--- src/rtl/event_req_mux_if.sv ---
// event_req_mux_if: bundles the producer, arbiter and downstream signals of
// event_req_mux.
//   in_vld/in_data/in_rdy : four producer ports, port i at in_data[i*DW +: DW]
//   req                   : request lines to the round-robin arbiter
//   vgnt/egnt/eval        : one-hot grant, encoded grant, grant valid
//   out_vld/out_data/out_port/out_stall : registered, stallable output stage
//   err                   : sticky protocol-error flag
// master = environment side (producers, arbiter, sink); slave = event_req_mux.
interface event_req_mux_if #(
  parameter int DW = 64
);
  logic [3:0]      in_vld;
  logic [4*DW-1:0] in_data;
  logic [3:0]      in_rdy;
  logic [3:0]      req;
  logic [3:0]      vgnt;
  logic [1:0]      egnt;
  logic            eval;
  logic            out_vld;
  logic [DW-1:0]   out_data;
  logic [1:0]      out_port;
  logic            out_stall;
  logic            err;

  modport master (
    output in_vld, in_data, vgnt, egnt, eval, out_stall,
    input  in_rdy, req, out_vld, out_data, out_port, err
  );

  modport slave (
    input  in_vld, in_data, vgnt, egnt, eval, out_stall,
    output in_rdy, req, out_vld, out_data, out_port, err
  );
endinterface

--- src/rtl/event_req_mux.sv ---
// event_req_mux: requester-side front end for a 4-way sticky round-robin
// arbiter. Buffers events from four producer ports in per-port FIFOs, raises
// req[3:0] for non-empty ports, pops the granted FIFO into a registered,
// stallable output stage, and limits consecutive pops from one port so a busy
// port cannot starve the others.
// Ports:
//   clk     : clock, rising-edge
//   reset_n : asynchronous active-low reset
//   bus     : event_req_mux_if.slave (producer, arbiter and output signals)
module event_req_mux #(
  parameter int DW       = 64,
  parameter int DEPTH    = 4,
  parameter int MAXBURST = 8
) (
  input  logic                 clk,
  input  logic                 reset_n,
  event_req_mux_if.slave       bus
);

  localparam int AW = $clog2(DEPTH);
  localparam int CW = AW + 1;
  localparam int BW = $clog2(MAXBURST + 1);

  logic [DW-1:0] mem [4][DEPTH];
  logic [AW-1:0] wr_ptr [4];
  logic [AW-1:0] rd_ptr [4];
  logic [CW-1:0] count  [4];

  logic [3:0]    nonempty;
  logic [3:0]    push;
  logic [3:0]    pop_vec;
  logic [3:0]    mask;
  logic [3:0]    gnt_onehot;
  logic [3:0]    last_onehot;
  logic          bad;
  logic          pop;
  logic [BW-1:0] burst;
  logic [1:0]    last_port;

  always_comb begin
    for (int unsigned i = 0; i < 4; i++) begin
      nonempty[i]   = (count[i] != '0);
      bus.in_rdy[i] = (count[i] < CW'(DEPTH));
      push[i]       = bus.in_vld[i] && bus.in_rdy[i];
    end
  end

  // A grant is only honoured when it is well-formed; anything else raises err
  // and is otherwise ignored.
  always_comb begin
    gnt_onehot = 4'b0001 << bus.egnt;
    bad        = bus.eval && (bus.out_stall || !nonempty[bus.egnt] ||
                              (bus.vgnt != gnt_onehot));
    pop        = bus.eval && !bad;
    pop_vec    = pop ? gnt_onehot : '0;
  end

  // A saturated port is masked only while someone else is waiting, so a lone
  // requester keeps streaming without a bubble.
  always_comb begin
    last_onehot = 4'b0001 << last_port;
    mask        = '0;
    if ((burst == BW'(MAXBURST)) && ((nonempty & ~last_onehot) != '0))
      mask = last_onehot;
    bus.req = bus.out_stall ? '0 : (nonempty & ~mask);
  end

  always_ff @(posedge clk or negedge reset_n) begin
    if (!reset_n) begin
      for (int unsigned i = 0; i < 4; i++) begin
        wr_ptr[i] <= '0;
        rd_ptr[i] <= '0;
        count[i]  <= '0;
      end
    end else begin
      for (int unsigned i = 0; i < 4; i++) begin
        if (push[i])
          wr_ptr[i] <= wr_ptr[i] + AW'(1);
        if (pop_vec[i])
          rd_ptr[i] <= rd_ptr[i] + AW'(1);
        case ({push[i], pop_vec[i]})
          2'b10:   count[i] <= count[i] + CW'(1);
          2'b01:   count[i] <= count[i] - CW'(1);
          default: count[i] <= count[i];
        endcase
      end
    end
  end

  // Payload storage carries no reset; validity is tracked by the counts.
  always_ff @(posedge clk) begin
    for (int unsigned i = 0; i < 4; i++) begin
      if (push[i])
        mem[i][wr_ptr[i]] <= bus.in_data[i*DW +: DW];
    end
  end

  always_ff @(posedge clk or negedge reset_n) begin
    if (!reset_n) begin
      bus.out_vld  <= 1'b0;
      bus.out_data <= '0;
      bus.out_port <= '0;
    end else if (!bus.out_stall) begin
      if (pop) begin
        bus.out_vld  <= 1'b1;
        bus.out_data <= mem[bus.egnt][rd_ptr[bus.egnt]];
        bus.out_port <= bus.egnt;
      end else begin
        bus.out_vld  <= 1'b0;
      end
    end
  end

  always_ff @(posedge clk or negedge reset_n) begin
    if (!reset_n) begin
      burst     <= '0;
      last_port <= '0;
    end else if (pop) begin
      if (bus.egnt == last_port) begin
        if (burst != BW'(MAXBURST))
          burst <= burst + BW'(1);
      end else begin
        burst     <= BW'(1);
        last_port <= bus.egnt;
      end
    end else if (!bus.out_stall && !bus.eval) begin
      burst <= '0;
    end
  end

  always_ff @(posedge clk or negedge reset_n) begin
    if (!reset_n)
      bus.err <= 1'b0;
    else if (bad)
      bus.err <= 1'b1;
  end

endmodule
--- src/flat_wrapper.sv ---
// flat-port wrapper written by rule: the top's interface ports become plain ports
module event_req_mux_flat 
#(
  parameter int DW       = 64,
  parameter int DEPTH    = 4,
  parameter int MAXBURST = 8
)
  (clk, reset_n, bus_in_vld, bus_in_data, bus_vgnt, bus_egnt, bus_eval, bus_out_stall, bus_in_rdy, bus_req, bus_out_vld, bus_out_data, bus_out_port, bus_err);
  event_req_mux_if #(.DW(DW)) bus_i ();
  input  logic clk;
  input  logic reset_n;
  input wire logic [$bits(bus_i.in_vld)-1:0] bus_in_vld;
  input wire logic [$bits(bus_i.in_data)-1:0] bus_in_data;
  input wire logic [$bits(bus_i.vgnt)-1:0] bus_vgnt;
  input wire logic [$bits(bus_i.egnt)-1:0] bus_egnt;
  input wire logic [$bits(bus_i.eval)-1:0] bus_eval;
  input wire logic [$bits(bus_i.out_stall)-1:0] bus_out_stall;
  output wire logic [$bits(bus_i.in_rdy)-1:0] bus_in_rdy;
  output wire logic [$bits(bus_i.req)-1:0] bus_req;
  output wire logic [$bits(bus_i.out_vld)-1:0] bus_out_vld;
  output wire logic [$bits(bus_i.out_data)-1:0] bus_out_data;
  output wire logic [$bits(bus_i.out_port)-1:0] bus_out_port;
  output wire logic [$bits(bus_i.err)-1:0] bus_err;
  assign bus_i.in_vld = bus_in_vld;
  assign bus_i.in_data = bus_in_data;
  assign bus_i.vgnt = bus_vgnt;
  assign bus_i.egnt = bus_egnt;
  assign bus_i.eval = bus_eval;
  assign bus_i.out_stall = bus_out_stall;
  assign bus_in_rdy = bus_i.in_rdy;
  assign bus_req = bus_i.req;
  assign bus_out_vld = bus_i.out_vld;
  assign bus_out_data = bus_i.out_data;
  assign bus_out_port = bus_i.out_port;
  assign bus_err = bus_i.err;
  event_req_mux #(.DW(DW), .DEPTH(DEPTH), .MAXBURST(MAXBURST)) u_core (.clk(clk), .reset_n(reset_n), .bus(bus_i));
endmodule
--- config.mk ---
export PLATFORM = ihp-sg13g2
export DESIGN_NAME = event_req_mux_flat
export DESIGN_NICKNAME = d
export VERILOG_FILES = /design/src/rtl/event_req_mux_if.sv /design/src/rtl/event_req_mux.sv /design/src/flat_wrapper.sv
export SDC_FILE = /design/constraint.sdc
export NUM_CORES = 1
export LEC_CHECK = 0
export CAP_MARGIN = 20
export CORE_MARGIN = 20
export CORE_UTILIZATION = 40
export CTS_BUF_LIST = sg13g2_buf_8 sg13g2_buf_16
export CTS_CLUSTER_DIAMETER = 120
export DETAILED_ROUTE_END_ITERATION = 16
export DONT_BUFFER_PORTS = 1
export GPL_TIMING_DRIVEN = 0
export PLACE_DENSITY = 0.65
export SLEW_MARGIN = 20
export SYNTH_ARGS = -nofsm -noshare
export SYNTH_HDL_FRONTEND = slang
export SYNTH_SLANG_ARGS = --single-unit
export TNS_END_PERCENT = 100
--- constraint.sdc ---
create_clock -name clk -period 1.6 [get_ports clk]
set_input_delay 0.08 -clock clk [delete_from_list [all_inputs] [get_ports clk]]
set_output_delay 0.08 -clock clk [all_outputs]
set_load 0.02 [all_outputs]
# Word level (Yosys, flattened, before mapping)
# Memories as Yosys holds them, arrays and structs flattened.
# Index checks and enable logic that the tools add are counted.
[word_totals]
ramBits = 1024
in_bits = 270
register_bits = 102
memories = 1
output_inout_bits = 76
wordCells = 145
[mem_list]
columns = ["memory", "words", "word_bits", "rd", "rd_clocked_by_memory_dff", "wr", "line_no", "rtl"]
rows = [
  ["u_core.mem", 4, 256, 1, 0, 4, "event_req_mux.sv:24", "logic [DW-1:0] mem [4][DEPTH];"],
]
[op_classes]
bitwise_logic = 12
add_sub_neg = 17
n_eq_ne = 13
mux = 36
magnitude_cmp = 15
reduce_logical = 31
shift = 2
[op_table]
columns = ["operator", "count"]
rows = [
  ["two-way mux 256 bit", 4],
  ["demux 64 bit (select 2 bit)", 4],
  ["two-way mux 64 bit", 6],
  ["binary-select mux 64 bit (select 2 bit)", 1],
  ["two-way mux 4 bit", 7],
  ["one-hot mux 3 bit (2 select lines)", 4],
  [">= comparator 3 bit, second input constant", 6],
  ["inverter 2 -> 3 bit", 6],
  ["adder 2 x 1 -> 2 bit, second input constant", 8],
  ["adder 3 x 1 -> 3 bit, second input constant", 4],
  ["logical AND 1 bit", 12],
  ["< comparator 3 x 1 -> 1 bit, second input constant", 4],
  ["< comparator 3 bit, second input constant", 4],
  ["nonzero test 3 bit", 4],
  ["subtractor 3 x 1 -> 3 bit, second input constant", 4],
  ["nonzero test 2 bit", 5],
  ["bitwise AND 4 bit", 2],
  ["== test 2 x 1 -> 1 bit, second input constant", 4],
  ["== test 2 bit, second input constant", 4],
  ["inverter 4 bit", 2],
  ["<< shifter 1 x 2 -> 4 bit, first input constant", 2],
  ["two-way mux 1 bit", 6],
  ["AND reduction 2 bit", 3],
  ["adder 4 x 1 -> 4 bit, second input constant", 1],
  ["13 further kinds", 19],
]

# Depth between registers and ports, before layout
# Gate-level depths: netlist of the first run.
[depth]
depth_word = 12
ltp_mapped = 10
ltp_nobuf = 6

# Worst setup path before layout of the first run
# Ideal clock, no wire load.
[synth_timing]
path_type = "input -> register"
from = "in bus_egnt[0]"
to = "reg u_core.bus.out_data[0] (netlist name)"
required_ns = 1.478
setup_ns = 0.122
arrival_time_ns = 1.189
path_slack_ns = 0.289
cell_stages = 8
n_path_buf = 5
cell_sequence = "buf_8 > buf_4 > mux4_1 > buf_1 > buf_8 > buf_2 > mux4_1 > mux2_1"
[synth_via]
elab_chain_cells = 9
word_cells_on_any_way = 20
cone_classes = "eq/ne: 1; shift: 1; mux: 8; bitwise: 2; reduce/logical: 7; memory: 1"
[synth_lines]
columns = ["item", "line_no", "rtl"]
rows = [
  ["start, declared", "flat_wrapper.sv:15", "input wire logic [$bits(bus_i.egnt)-1:0] bus_egnt;"],
  ["branches (longest 9 deep; another with binary-select mux 64 bit (select 2 bit))", "-", ""],
]
# Several ways; the timed one is not identified. The select of a mux whose other input is x is not followed.
# A chain may end at the register's enable or synchronous reset.

# Worst setup path after layout of the first run
[layout_timing]
from = "in bus_egnt[1]"
to = "reg u_core.bus.out_data[34] (netlist name)"
[layout_via]
elab_chain_cells = 9
word_cells_on_any_way = 20
cone_classes = "eq/ne: 1; shift: 1; mux: 8; bitwise: 2; reduce/logical: 7; memory: 1"
[layout_lines]
columns = ["item"]
rows = [
  ["branches (longest 9 deep; another with binary-select mux 64 bit (select 2 bit))"],
]
# Several ways; the timed one is not identified. The select of a mux whose other input is x is not followed.

==> results of run 1 <==
==> cells in the mapped netlist (2+ instances only) <==
library cell,count
dfrbpq_1,1126
mux2_1,1094
mux4_1,323
buf_2,136
buf_1,64
buf_4,28
nand2_1,24
inv_1,20
xnor2_1,19
nor2_1,18
o21ai_1,18
nor3_1,13
xor2_1,11
buf_8,9
nand3_1,8
a21oi_1,7
nor2b_1,7
and2_1,6
a21o_1,4
a221oi_1,4
nand4_1,4
a22oi_1,3
nor3_2,3
or2_1,3
and4_1,2
nor4_1,2
==> sequential cells by signal (all words and copies together), names as in the netlist <==
signal and cells:
u_core.wr_ptr 8, u_core.rd_ptr 8, u_core.bus.out_data 64, u_core.bus.err 1
u_core.bus.out_port 2, u_core.mem 1024, u_core.bus.out_vld 1, u_core.burst 4
u_core.last_port 2, u_core.count 12
==> metal layers <==
layer	wire, microns	part of all wire, %	global-route usage (%)
Metal5	129	0.055	0.01010
Metal2	122600	52	26.08
Metal3	107800	46	18.56
Metal4	5318	2.3	0.4204
==> area by class of cell <==
cell class,instances,area share [%]
antenna,2,0.009344
buffer,224,2.138
clock buffer,207,8.040
clock inverter,1,0.004672
inverter,20,0.09967
multi-input combinational,1578,29.15
sequential,1126,47.36
tie,1024,6.379
timing repair buffer,488,6.824
==> how the worst max path moves through the flow <==
stage | from | endpoint | slack [ps] | depth (start not counted)
5_1_grt | u_core.count[0] | bus_req[3] | -110 | 7
4_1_cts | u_core.count[5] | u_core.bus.out_data[8] | -20 | 12
3_5_place_dp | bus_egnt[0] | u_core.bus.out_data[62] | -1320 | 11
3_3_place_gp | bus_egnt[0] | u_core.bus.out_data[31] | -370 | 7
2_1_floorplan | bus_egnt[0] | u_core.bus.out_data[0] | 290 | 8
6_report | bus_egnt[1] | u_core.bus.out_data[34] | -40 | 9
==> critical path, stage by stage <==
cell and delay [ps]:
buf_8 60, buf_8 90, buf_2 190, buf_2 350
buf_1 280, buf_2 280, mux4_1 200, mux4_1 260
mux2_1 140
==> power by group <==
| group | switching (uW) | internal [uW] |
|---|---|---|
| Sequential | 268 | 39000 |
| Combinational | 1690 | 2290 |
| Clock | 9210 | 18800 |
==> cells by family (layout without fill, tap and decap cells) <==
| logic type | count (synthesis) | after routing | share of synthesized area (%) |
|---|---|---|---|
| AOI/OAI and AO/OA | 36 | 36 | 0.4027 |
| DFF | 1126 | 1126 | 60.32 |
| xor gates and xnor gates | 30 | 30 | 0.4762 |
| other | 1 | 1026 | 0.007937 |
| buffers and inverters | 258 | 940 | 2.702 |
| and+or+nand+nor | 95 | 95 | 0.9226 |
| muxes | 1417 | 1417 | 35.17 |
==> stage by stage <==
step	TNS, ps	area (sq um)
finish	-367.0	116500
global route	-940.5	116500
CTS	-62.43	115800
detailed placement	-549450	100200
global placement	-70120	98870
floorplan	0	98870
==> timing repair <==
action                                  4_1_cts  5_1_grt
gates resized for setup                     375       95
hold endpoints to repair                   1076        0
pin swaps                                    10        7
setup buffers                                20       10
endpoints found under the setup margin      976      563
hold buffers                                270        0
==> results.txt, run 1 <==
----------------------------------------------------
[STA]
  Max Slew Vio Count ... 0
  Shortest clock period the worst path allows after layout ... between 1500 and 2000 ps
  Setup repair after global routing missed its margin ... true
  Pins over their fanout limit ... 1
  Rel. slew slack ... 72.32%
  Final worst-path cycle share ... 102.6%
  Number of failing setup endpoints in the final timing report ... 20
  Final worst clock skew ... approximately 15 ps
  Slew at the pin closest to its max-slew limit ... 694.2 ps
  Top achievable clock speed ... 608.9 MHz
  Worst hold slack after final layout ... -165.9 ps
  Smallest setup slack after layout ... -42.38 ps
  Hold Vio Cnt, Final ... 79

[Floorplanning]
  Total core area ... 225700 sq um
  Site row count ... approximately 130
  Tap Count ... 0
  Initial core utilization ... 40.52%
  Number of I/O pins ... 346
  Area of the die ... 268500 sq um
  Y dimension of the die ... 518.1 microns
  Horiz. Die Dim ... roughly 520 microns

[Yosys]
  Sequential area share after synthesis ... 60.32%
  Synth area leader ... dfrbpq_1
  Primary flip-flop cell chosen by synthesis mapping ... dfrbpq_1
  Post-Syn Area per Cell ... 30.86 sq um
  Warning count from the yosys run ... 1
  Post-synthesis instance area ... between 90000 and 100000 sq um
  Top-area cell type share of the netlist area ... 60.32%
  Post-synthesis sequential element count ... roughly 1100
  Unique cell type count in the Yosys netlist ... 33
  Syn Inst Count ... 2963
  Largest cells by area after synthesis ... dfrbpq_1, mux2_1, mux4_1

[Detailed routing]
  Average vias per placed instance ... 6.307
  WL per Instance ... between 50 and 60 microns
  Drt drc ... 0
  Total number of vias ... between 20000 and 30000
  Count of routing violations after the opening detailed-route iteration ... around 1500
  Routed Antenna Nets ... 0
  Total detailed-routing wirelength ... roughly 240 mm
  Iteration count of the initial detailed-routing pass ... 5

[GRT]
  Via count of the first global-routing pass ... about 31000
  Initial antenna violation count ... 8
  First-pass GRT wire length ... between 300 and 400 mm
  GRT Util Overall ... 11.10%
  Leftover overflow at the end of global routing ... 0
  Largest net degree at the start of global routing ... 81

[Pwr]
  Maximum vdd ir drop ... just under 10000 uV
  Leak pwr ... 7.790 uW
  Tot Pwr ... approximately 70000 uW
  Power density of the placed cells ... 611.4 nW/um^2

[Cells and area]
  Cell Count, Final, Fillers Out ... 4670
  Layout Utilization ... 51.63%
  Most frequent standard cell in the layout excluding fill and tap cells ... dfrbpq_1
  Commonest cells after routing, fill and taps aside ... dfrbpq_1, mux2_1, tiehi
  Area added between synthesis and finish ... 27.41%
  Count of nets after finishing ... 4923
  Fill cell total of the finished layout ... 11285
  Seq. cell area ... 55180 sq um
  Multi-input gate area in the final layout ... 33960 sq um
  Fraction of final layout cells sized beyond drive strength 1 ... between 10% and 20%

[Worst setup path]
  End of the worst register-to-register path ... u_core.bus.out_data[57]
  Crit Path Class ... in -> reg
  Data arrival at the endpoint of the critical path ... 1950 ps
  Reg-to-reg startpoint ... u_core.rd_ptr[5]
  Max FO, Critical Path ... 8
  FF-to-FF setup slack ... ~30 ps
  Cells on worst reg2reg path ... 6
  Startpoint types ... primary input
  Worst setup EP type ... flop
  Required time worst endpoint ... around 1900 ps

[Clocking]
  TritonCTS clock tree ... built
  Number of clock buffers inserted by TritonCTS ... 191
  Later-pin clock latency in the skew report ... 430 ps
  Post-CTS clock slew at the launch and capture registers of the worst setup and hold paths ... 20 ps
  Maximum buffer depth of the clock tree ... 4
  Number of clock sinks seen by CTS ... about 1100
  Number of H-tree branching levels ... 5
  Buffer cell driving the clock tree root ... buf_16

[Placed design]
  Post-Place Cells ... 4175
  HPWL Detailed ... 177.6 mm
  Last weighted congestion value of the routability-driven placer ... just under 0.5
  Worst slack, placed ... -1320 ps
  Number of buffers added on ports ... 0

[Hold path]
  Class of the tightest hold or removal check ... in -> async

[Status]
  Violated checks ... negative hold slack, max-fanout violations, negative setup slack
  Result of the run ... finished, violations left

[Flow run]
  Maximum Capacitance Violations ... 0

----------------------------------------------------
Power figures use the tool's default switching activity.
==> run 2: changes to the inputs <==
CORE_UTILIZATION = 61   (was 40)
PLACE_DENSITY = 0.89   (was 0.65)
REMOVE_ABC_BUFFERS = 1   (was unset)
==> results.txt, run 2 (synthesis results as in run 1) <==
----------------------------------------------------
[Status]
  Result of the run ... finished, violations left (unchanged)
  Violated checks ... negative hold slack, max-fanout violations, negative setup slack (unchanged)

[Worst setup path]
  Family with the most delay on the worst path ... buffers and inverters (unchanged)
  Data arrival at the endpoint of the critical path ... 2010 ps (was 1950 ps)
  Required time worst endpoint ... 1890 ps (was 1910 ps)
  Crit Path Class ... reg -> reg (was in -> reg)
  Worst setup EP type ... flop (unchanged)
  Critical path buffers and inverters ... 6 (unchanged)
  Max FO, Critical Path ... 8 (unchanged)
  Crit path top cell by count ... buf_16 (was buf_2)
  Reg-to-reg startpoint ... u_core.count[5] (was u_core.rd_ptr[5])
  Cells along the critical path ... nor3_2, nor2_1, a22oi_1, a221oi_1, buf_2, buf_8, buf_16, buf_16, buf_16, buf_16, o21ai_1, o21ai_1 (was buf_8, buf_8, buf_2, buf_2, buf_1, buf_2, mux4_1, mux4_1, mux2_1)
  CP max stage cell ... dfrbpq_2 (was buf_2)
  Largest incremental delay on the critical path ... 220 ps (was 350 ps)
  Launching instance or port of the critical path ... u_core.count[5] (was bus_egnt[1])
  Startpoint types ... flop (was primary input)

[Placed design]
  Last weighted congestion value of the routability-driven placer ... 0.5262 (was 0.4945)
  Number of buffers added on ports ... 0 (unchanged)
  Worst slack, placed ... -1737 ps (was -1320 ps)
  Placed cell areas ... 97920 sq um (was 100200 sq um)
  HPWL Detailed ... 138.2 mm (was 177.6 mm)

[Floorplanning]
  Site row count ... 101 (was 125)
  Number of I/O pins ... 346 (unchanged)
  Y dimension of the die ... 427.2 microns (was 518.1 microns)
  Tap Count ... 0 (unchanged)
  Area of the die ... 182500 sq um (was 268500 sq um)
  Total core area ... 147700 sq um (was 225700 sq um)
  Initial core utilization ... 61.91% (was 40.52%)
  Horiz. Die Dim ... 427.2 microns (was 518.1 microns)

[Pwr]
  Power density of the placed cells ... 617.7 nW/um^2 (was 611.4 nW/um^2)
  Leak pwr ... 3.203 uW (was 7.790 uW)
  Tot Pwr ... 70780 uW (was 71230 uW)
  Maximum vdd ir drop ... 7001 uV (was 9712 uV)

[Cells and area]
  Post-route cell area ... 114600 sq um (was 116500 sq um)
  Fraction of final layout cells sized beyond drive strength 1 ... 10.64% (was 12.79%)
  Seq. cell area ... 55180 sq um (about the same)
  Multi-input gate area in the final layout ... 33970 sq um (was 33960 sq um)
  Commonest cells after routing, fill and taps aside ... dfrbpq_1, mux2_1, tiehi (unchanged)
  Count of nets after finishing ... 4731 (was 4923)
  Flip-flop count of the largest register, all copies and words added ... 1024 (unchanged)
  Fill cell total of the finished layout ... 4328 (was 11285)
  Layout Utilization ... 77.58% (was 51.63%)
  Most frequent standard cell in the layout excluding fill and tap cells ... dfrbpq_1 (unchanged)
  Area added between synthesis and finish ... 25.30% (was 27.41%)

[Clocking]
  TritonCTS clock tree ... built (unchanged)
  Post-CTS clock slew at the launch and capture registers of the worst setup and hold paths ... 30 ps (was 20 ps)
  Number of clock sinks seen by CTS ... 1126 (unchanged)
  Buffer cell driving the clock tree root ... buf_16 (unchanged)
  Number of H-tree branching levels ... 5 (unchanged)
  Maximum buffer depth of the clock tree ... 4 (unchanged)
  Number of clock buffers inserted by TritonCTS ... 190 (was 191)
  Later-pin clock latency in the skew report ... 420 ps (was 430 ps)

[GRT]
  Initial antenna violation count ... 4 (was 8)
  First-pass GRT wire length ... 309.2 mm (was 315.5 mm)
  Via count of the first global-routing pass ... 31968 (was 31483)
  GRT Util Overall ... 15.26% (was 11.10%)
  Largest net degree at the start of global routing ... 268 (was 81)
  Leftover overflow at the end of global routing ... 0 (unchanged)

[Detailed routing]
  WL per Instance ... 52.12 microns (was 50.50 microns)
  Total number of vias ... 32205 (was 29453)
  Sum of Metal4 wire segment lengths after detailed routing ... 15.82 mm (was 5.318 mm)
  Total detailed-routing wirelength ... 233.2 mm (was 235.8 mm)
  Average vias per placed instance ... 7.198 (was 6.307)
  Wl on Metal2 ... 120.3 mm (was 122.6 mm)
  Count of routing violations after the opening detailed-route iteration ... 2771 (was 1549)
  Iteration count of the initial detailed-routing pass ... 6 (was 5)
  Routed Antenna Nets ... 0 (unchanged)
  Routed length on Metal3 ... 96.37 mm (was 107.8 mm)
  Drt drc ... 0 (unchanged)

[STA]
  Rel. slew slack ... 70.80% (was 72.32%)
  Slew at the pin closest to its max-slew limit ... 732.2 ps (was 694.2 ps)
  Setup repair after global routing missed its margin ... true (unchanged)
  Number of failing setup endpoints in the final timing report ... 50 (was 20)
  Shortest clock period the worst path allows after layout ... 1725 ps (was 1642 ps)
  Top achievable clock speed ... 579.6 MHz (was 608.9 MHz)
  Final worst clock skew ... 19.32 ps (was 15.09 ps)
  Smallest setup slack after layout ... -125.2 ps (was -42.38 ps)
  Hold Vio Cnt, Final ... 68 (was 79)
  Final worst-path cycle share ... 107.8% (was 102.6%)
  Max Slew Vio Count ... 0 (unchanged)
  Worst hold slack after final layout ... -165.0 ps (was -165.9 ps)
  Pins over their fanout limit ... 6 (was 1)
  Setup TNS Final ... -1549 ps (was -367.0 ps)

[Flow run]
  Maximum Capacitance Violations ... 0 (unchanged)

[Hold path]
  Class of the tightest hold or removal check ... in -> async (unchanged)

----------------------------------------------------
==> run 2: cell count changes in the layout (fill, tap and decap cells not counted), moves of 3 or more <==
cell           previous run  this run
dfrbpq_1               1117      1114
buf_2                   153        37
dlygate4sd3_1           270       267
dfrbpq_2                  9        12
buf_16                  220       216
nand2_2                   5         8
buf_8                    83        75
buf_4                    93        90
nand2_1                  19        16
buf_1                   100        39
==> run 2: cell type report <==
cell class	instances	area share, %
repair buffers	521	7.544
inverters	20	0.1124
clock buffers	203	8.036
flip-flops and latches	1126	48.16
diodes	1	0.004750
multi-input cells	1578	29.65
clock inverters	1	0.006334
tie cells	1024	6.486
==> run 2: layer usage <==
metal	GRT usage (%)	up-vias	part of all wire (%)
Metal1	-	14395	-
Metal2	38.15	16105	52
Metal3	23.28	1633	41
Metal4	1.144	72	6.8
Metal5	0.007393	-	0.30
==> run 2: path summary, 6_finish.rpt <==
kind	to	slack, ps	depth (start not counted)
max	u_core.burst[3]	-130	12
min	u_core.count[2]	-160	0
max reg2reg	u_core.burst[3]	-130	12
min reg2reg	u_core.rd_ptr[1]	290	1
max in group asynchronous	u_core.bus.out_data[27]	1180	2
min in group clk	u_core.last_port[0]	-20	2
==> run 2: where the power goes <==
part	internal, uW	switching [uW]	total [uW]
Clock	18500	9310	27800
Combinational	2150	1450	3600
Sequential	39000	407	39400
==> run 2: per-stage QoR <==
stage | hold slack, ps | cells
final | -165.0 | 4474
after global routing | 17.37 | 4474
after CTS | -264.4 | 4433
after detailed placement | 211.5 | 3943
after global placement | 211.4 | 3748
after floorplan | 177.0 | 3748
==> run 2: what timing repair did <==
item                                    in CTS  in global routing
endpoints found under the setup margin    1085                561
endpoints found under the hold margin     1127                 40
resized for setup                          401                 85
hold buffers                               265                  3
pin swaps                                   10                 17
cloned                                       0                  2
setup buffers                               25                 32
==> run 3: changes to the inputs <==
ABC_AREA = 1   (was unset)
BUFFER_PORTS_ARGS = -buffer_cell sg13g2_buf_2   (was unset)
CORE_UTILIZATION = 59   (was 61)
DONT_BUFFER_PORTS = unset   (was 1)
PLACE_DENSITY = 0.9   (was 0.89)
==> results.txt, run 3 <==
----------------------------------------------------
[Status]
  Result of the run ... finished, violations left (unchanged)
  Violated checks ... max-fanout violations, negative setup slack (was negative hold slack, max-fanout violations, negative setup slack)

[Yosys]
  Most numerous cell types in the synthesized netlist ... dfrbpq_1, nand2_1, o21ai_1, a22oi_1, nand3_1 (was dfrbpq_1, mux2_1, mux4_1, buf_2, buf_1)
  Post-synthesis sequential element count ... 1126 (unchanged)
  Post-synthesis instance area ... 89950 sq um (was 91440 sq um)
  Synth area leader ... dfrbpq_1 (unchanged)
  Unique cell type count in the Yosys netlist ... 32 (was 33)
  Warning count from the yosys run ... 1 (unchanged)
  Primary flip-flop cell chosen by synthesis mapping ... dfrbpq_1 (unchanged)
  Syn Inst Count ... 5179 (was 2963)
  Library cell with the highest instance count after synthesis ... dfrbpq_1 (unchanged)
  Top-area cell type share of the netlist area ... 61.34% (was 60.32%)
  Sequential area share after synthesis ... 61.34% (was 60.32%)
  Post-Syn Area per Cell ... 17.37 sq um (was 30.86 sq um)
  Largest cells by area after synthesis ... dfrbpq_1, o21ai_1, nand2_1 (was dfrbpq_1, mux2_1, mux4_1)

[Hold path]
  Class of the tightest hold or removal check ... in -> reg (was in -> async)
  HP Start ... bus_egnt[0]

[GRT]
  Leftover overflow at the end of global routing ... 0 (unchanged)
  Via count of the first global-routing pass ... 48988 (was 31968)
  Initial antenna violation count ... 2 (was 4)
  Largest net degree at the start of global routing ... 17 (was 268)
  First-pass GRT wire length ... 425.6 mm (was 309.2 mm)
  GRT Util Overall ... 20.36% (was 15.26%)

[STA]
  Hold Vio Cnt, Final ... 0 (was 68)
  Setup TNS Final ... -9231 ps (was -1549 ps)
  Final worst-path cycle share ... 113.9% (was 107.8%)
  Smallest setup slack after layout ... -222.8 ps (was -125.2 ps)
  Shortest clock period the worst path allows after layout ... 1823 ps (was 1725 ps)
  Worst hold slack after final layout ... 172.1 ps (was -165.0 ps)
  Top achievable clock speed ... 548.6 MHz (was 579.6 MHz)
  Pins over their fanout limit ... 1 (was 6)
  Final worst clock skew ... 31.86 ps (was 19.32 ps)
  Rel. slew slack ... 81.41% (was 70.80%)
  Slew at the pin closest to its max-slew limit ... 466.2 ps (was 732.2 ps)
  Number of failing setup endpoints in the final timing report ... 141 (was 50)
  Setup repair after global routing missed its margin ... true (unchanged)
  Max Slew Vio Count ... 0 (unchanged)

[Cells and area]
  Flip-flop count of the largest register, all copies and words added ... 1024 (unchanged)
  Commonest cells after routing, fill and taps aside ... dfrbpq_1, nand2_1, o21ai_1 (was dfrbpq_1, mux2_1, tiehi)
  Count of nets after finishing ... 7582 (was 4731)
  Area added between synthesis and finish ... 31.28% (was 25.30%)
  Fill cell total of the finished layout ... 5021 (was 4328)
  Most frequent standard cell in the layout excluding fill and tap cells ... dfrbpq_1 (unchanged)
  Antenna diodes ... 0 (was 1)
  Fraction of final layout cells sized beyond drive strength 1 ... 13.50% (was 10.64%)

[Pwr]
  Leak pwr ... 3.115 uW (was 3.203 uW)
  Maximum vdd ir drop ... 32420 uV (was 7001 uV)
  Tot Pwr ... 85640 uW (was 70780 uW)
  Power density of the placed cells ... 725.2 nW/um^2 (was 617.7 nW/um^2)

[Floorplanning]
  Initial core utilization ... 59.78% (was 61.91%)
  Number of I/O pins ... 346 (unchanged)
  Total core area ... 150500 sq um (was 147700 sq um)
  Site row count ... 102 (was 101)
  Tap Count ... 0 (unchanged)
  Horiz. Die Dim ... 430.5 microns (was 427.2 microns)
  Y dimension of the die ... 430.5 microns (was 427.2 microns)
  Area of the die ... 185300 sq um (was 182500 sq um)

[Detailed routing]
  Total detailed-routing wirelength ... 318.5 mm (was 233.2 mm)
  Drt drc ... 0 (unchanged)
  WL per Instance ... 43.48 microns (was 52.12 microns)
  Total number of vias ... 54825 (was 32205)
  Iteration count of the initial detailed-routing pass ... 6 (unchanged)
  Count of routing violations after the opening detailed-route iteration ... 7898 (was 2771)
  Routed Antenna Nets ... 0 (unchanged)
  Average vias per placed instance ... 7.486 (was 7.198)

[Worst setup path]
  Max FO, Critical Path ... 8 (unchanged)
  Worst setup EP type ... flop (unchanged)
  Largest incremental delay on the critical path ... 240 ps (was 220 ps)
  Critical path buffers and inverters ... 9 (was 6)
  CP max stage cell ... buf_1 (was dfrbpq_2)
  Startpoint types ... primary input (was flop)
  Data arrival at the endpoint of the critical path ... 2100 ps (was 2010 ps)
  Crit path top cell by count ... buf_16 (unchanged)
  Reg-to-reg startpoint ... u_core.count[2] (was u_core.count[5])
  Launching instance or port of the critical path ... bus_egnt[1] (was u_core.count[5])
  Required time worst endpoint ... 1880 ps (was 1890 ps)
  Family with the most delay on the worst path ... buffers and inverters (unchanged)
  Crit Path Class ... in -> reg (was reg -> reg)
  Cells along the critical path ... buf_4, inv_8, nor2_2, buf_1, buf_2, nor2_1, nor2_1, nand2_2, nor3_2, buf_8, buf_16, buf_16, buf_16, buf_16, nand3_1, nor2b_1, xor2_1 (was nor3_2, nor2_1, a22oi_1, a221oi_1, buf_2, buf_8, buf_16, buf_16, buf_16, buf_16, o21ai_1, o21ai_1)
  FF-to-FF setup slack ... -210 ps (was -130 ps)

[Placed design]
  HPWL Detailed ... 190.3 mm (was 138.2 mm)
  Worst slack, placed ... -2393 ps (was -1737 ps)
  Number of buffers added on ports ... 345 (was 0)
  Last weighted congestion value of the routability-driven placer ... 0.5139 (was 0.5262)

[Clocking]
  TritonCTS clock tree ... built (unchanged)
  Number of clock sinks seen by CTS ... 1126 (unchanged)
  Maximum buffer depth of the clock tree ... 4 (unchanged)
  Later-pin clock latency in the skew report ... 430 ps (was 420 ps)
  Number of H-tree branching levels ... 5 (unchanged)
  Number of clock buffers inserted by TritonCTS ... 190 (unchanged)
  Post-CTS clock slew at the launch and capture registers of the worst setup and hold paths ... 30 ps (about the same)
  Buffer cell driving the clock tree root ... buf_16 (unchanged)

[Flow run]
  Maximum Capacitance Violations ... 0 (unchanged)

----------------------------------------------------
run 3: metrics by stage:
| step | std cells | cell area [sq um] | utilization [%] |
|---|---|---|---|
| finish | 7324 | 118100 | 78.48 |
| global route | 7324 | 118100 | 78.48 |
| CTS | 7257 | 116400 | 77.34 |
| detailed placement | 6766 | 101300 | 67.33 |
| global placement | 6122 | 96620 | 64.22 |
| floorplan | 5777 | 93490 | - |
run 3: power by group:
part	total (uW)	switching (uW)	internal [uW]
clock	28200	9690	18500
combinational	9570	6070	3500
sequential	47900	2430	45500
total	85600	18200	67400
run 3: worst paths after layout:
kind | to | cells after the start
max | u_core.rd_ptr[3] | 17
min | u_core.rd_ptr[5] | 6
max reg2reg | u_core.mem[3][53] | 10
min reg2reg | u_core.mem[3][151] | 2
max in group asynchronous | u_core.count[10] | 6
min in group asynchronous | u_core.bus.out_data[63] | 3
run 3: cell type report:
cell class	instances	area [sq um]	area share (%)
Clock inverter	1	7.258	0.006146
Timing Repair Buffer	1343	15130	12.81
Tie cell	1024	7432	6.293
Multi-Input combinational cell	3267	29060	24.61
Clock buffer	203	9208	7.798
Inverter	360	2068	1.752
Sequential cell	1126	55180	46.73
run 3: per-layer routing:
layer | global-route usage, % | share of wire [%] | routed length [microns]
Metal2 | 48.63 | 41 | 129600
Metal3 | 27.06 | 36 | 114200
Metal4 | 8.170 | 22 | 69740
Metal5 | 0.4564 | 1.6 | 4997
run 3: what timing repair did:
| action | 4_1_cts | 5_1_grt |
|---|---|---|
| endpoints found under the hold margin | 1048 | 0 |
| gates cloned | 0 | 0 |
| resized for setup | 345 | 227 |
| hold buffers | 266 | 0 |
| pin swaps | 27 | 50 |
| setup endpoints to repair | 1059 | 796 |
| setup buffers | 35 | 73 |
run 3: logic make-up (layout without fill, tap and decap cells):
group / after synthesis / count (layout) / synth area share (%)
flops: 1126 / 1126 / 61.34
other cells: 1 / 1024 / 0.008070
compound gates: 1635 / 1635 / 17.66
xor+xnor: 21 / 21 / 0.3390
buf+inv: 785 / 1907 / 6.527
simple gates: 1611 / 1611 / 14.13
run 3: worst min-delay path, cell delays in order:
cell and delay, ps:
buf_4 90, nand2_2 110, nor2b_2 60, buf_1 70, nand2_1 70, xnor2_1 80
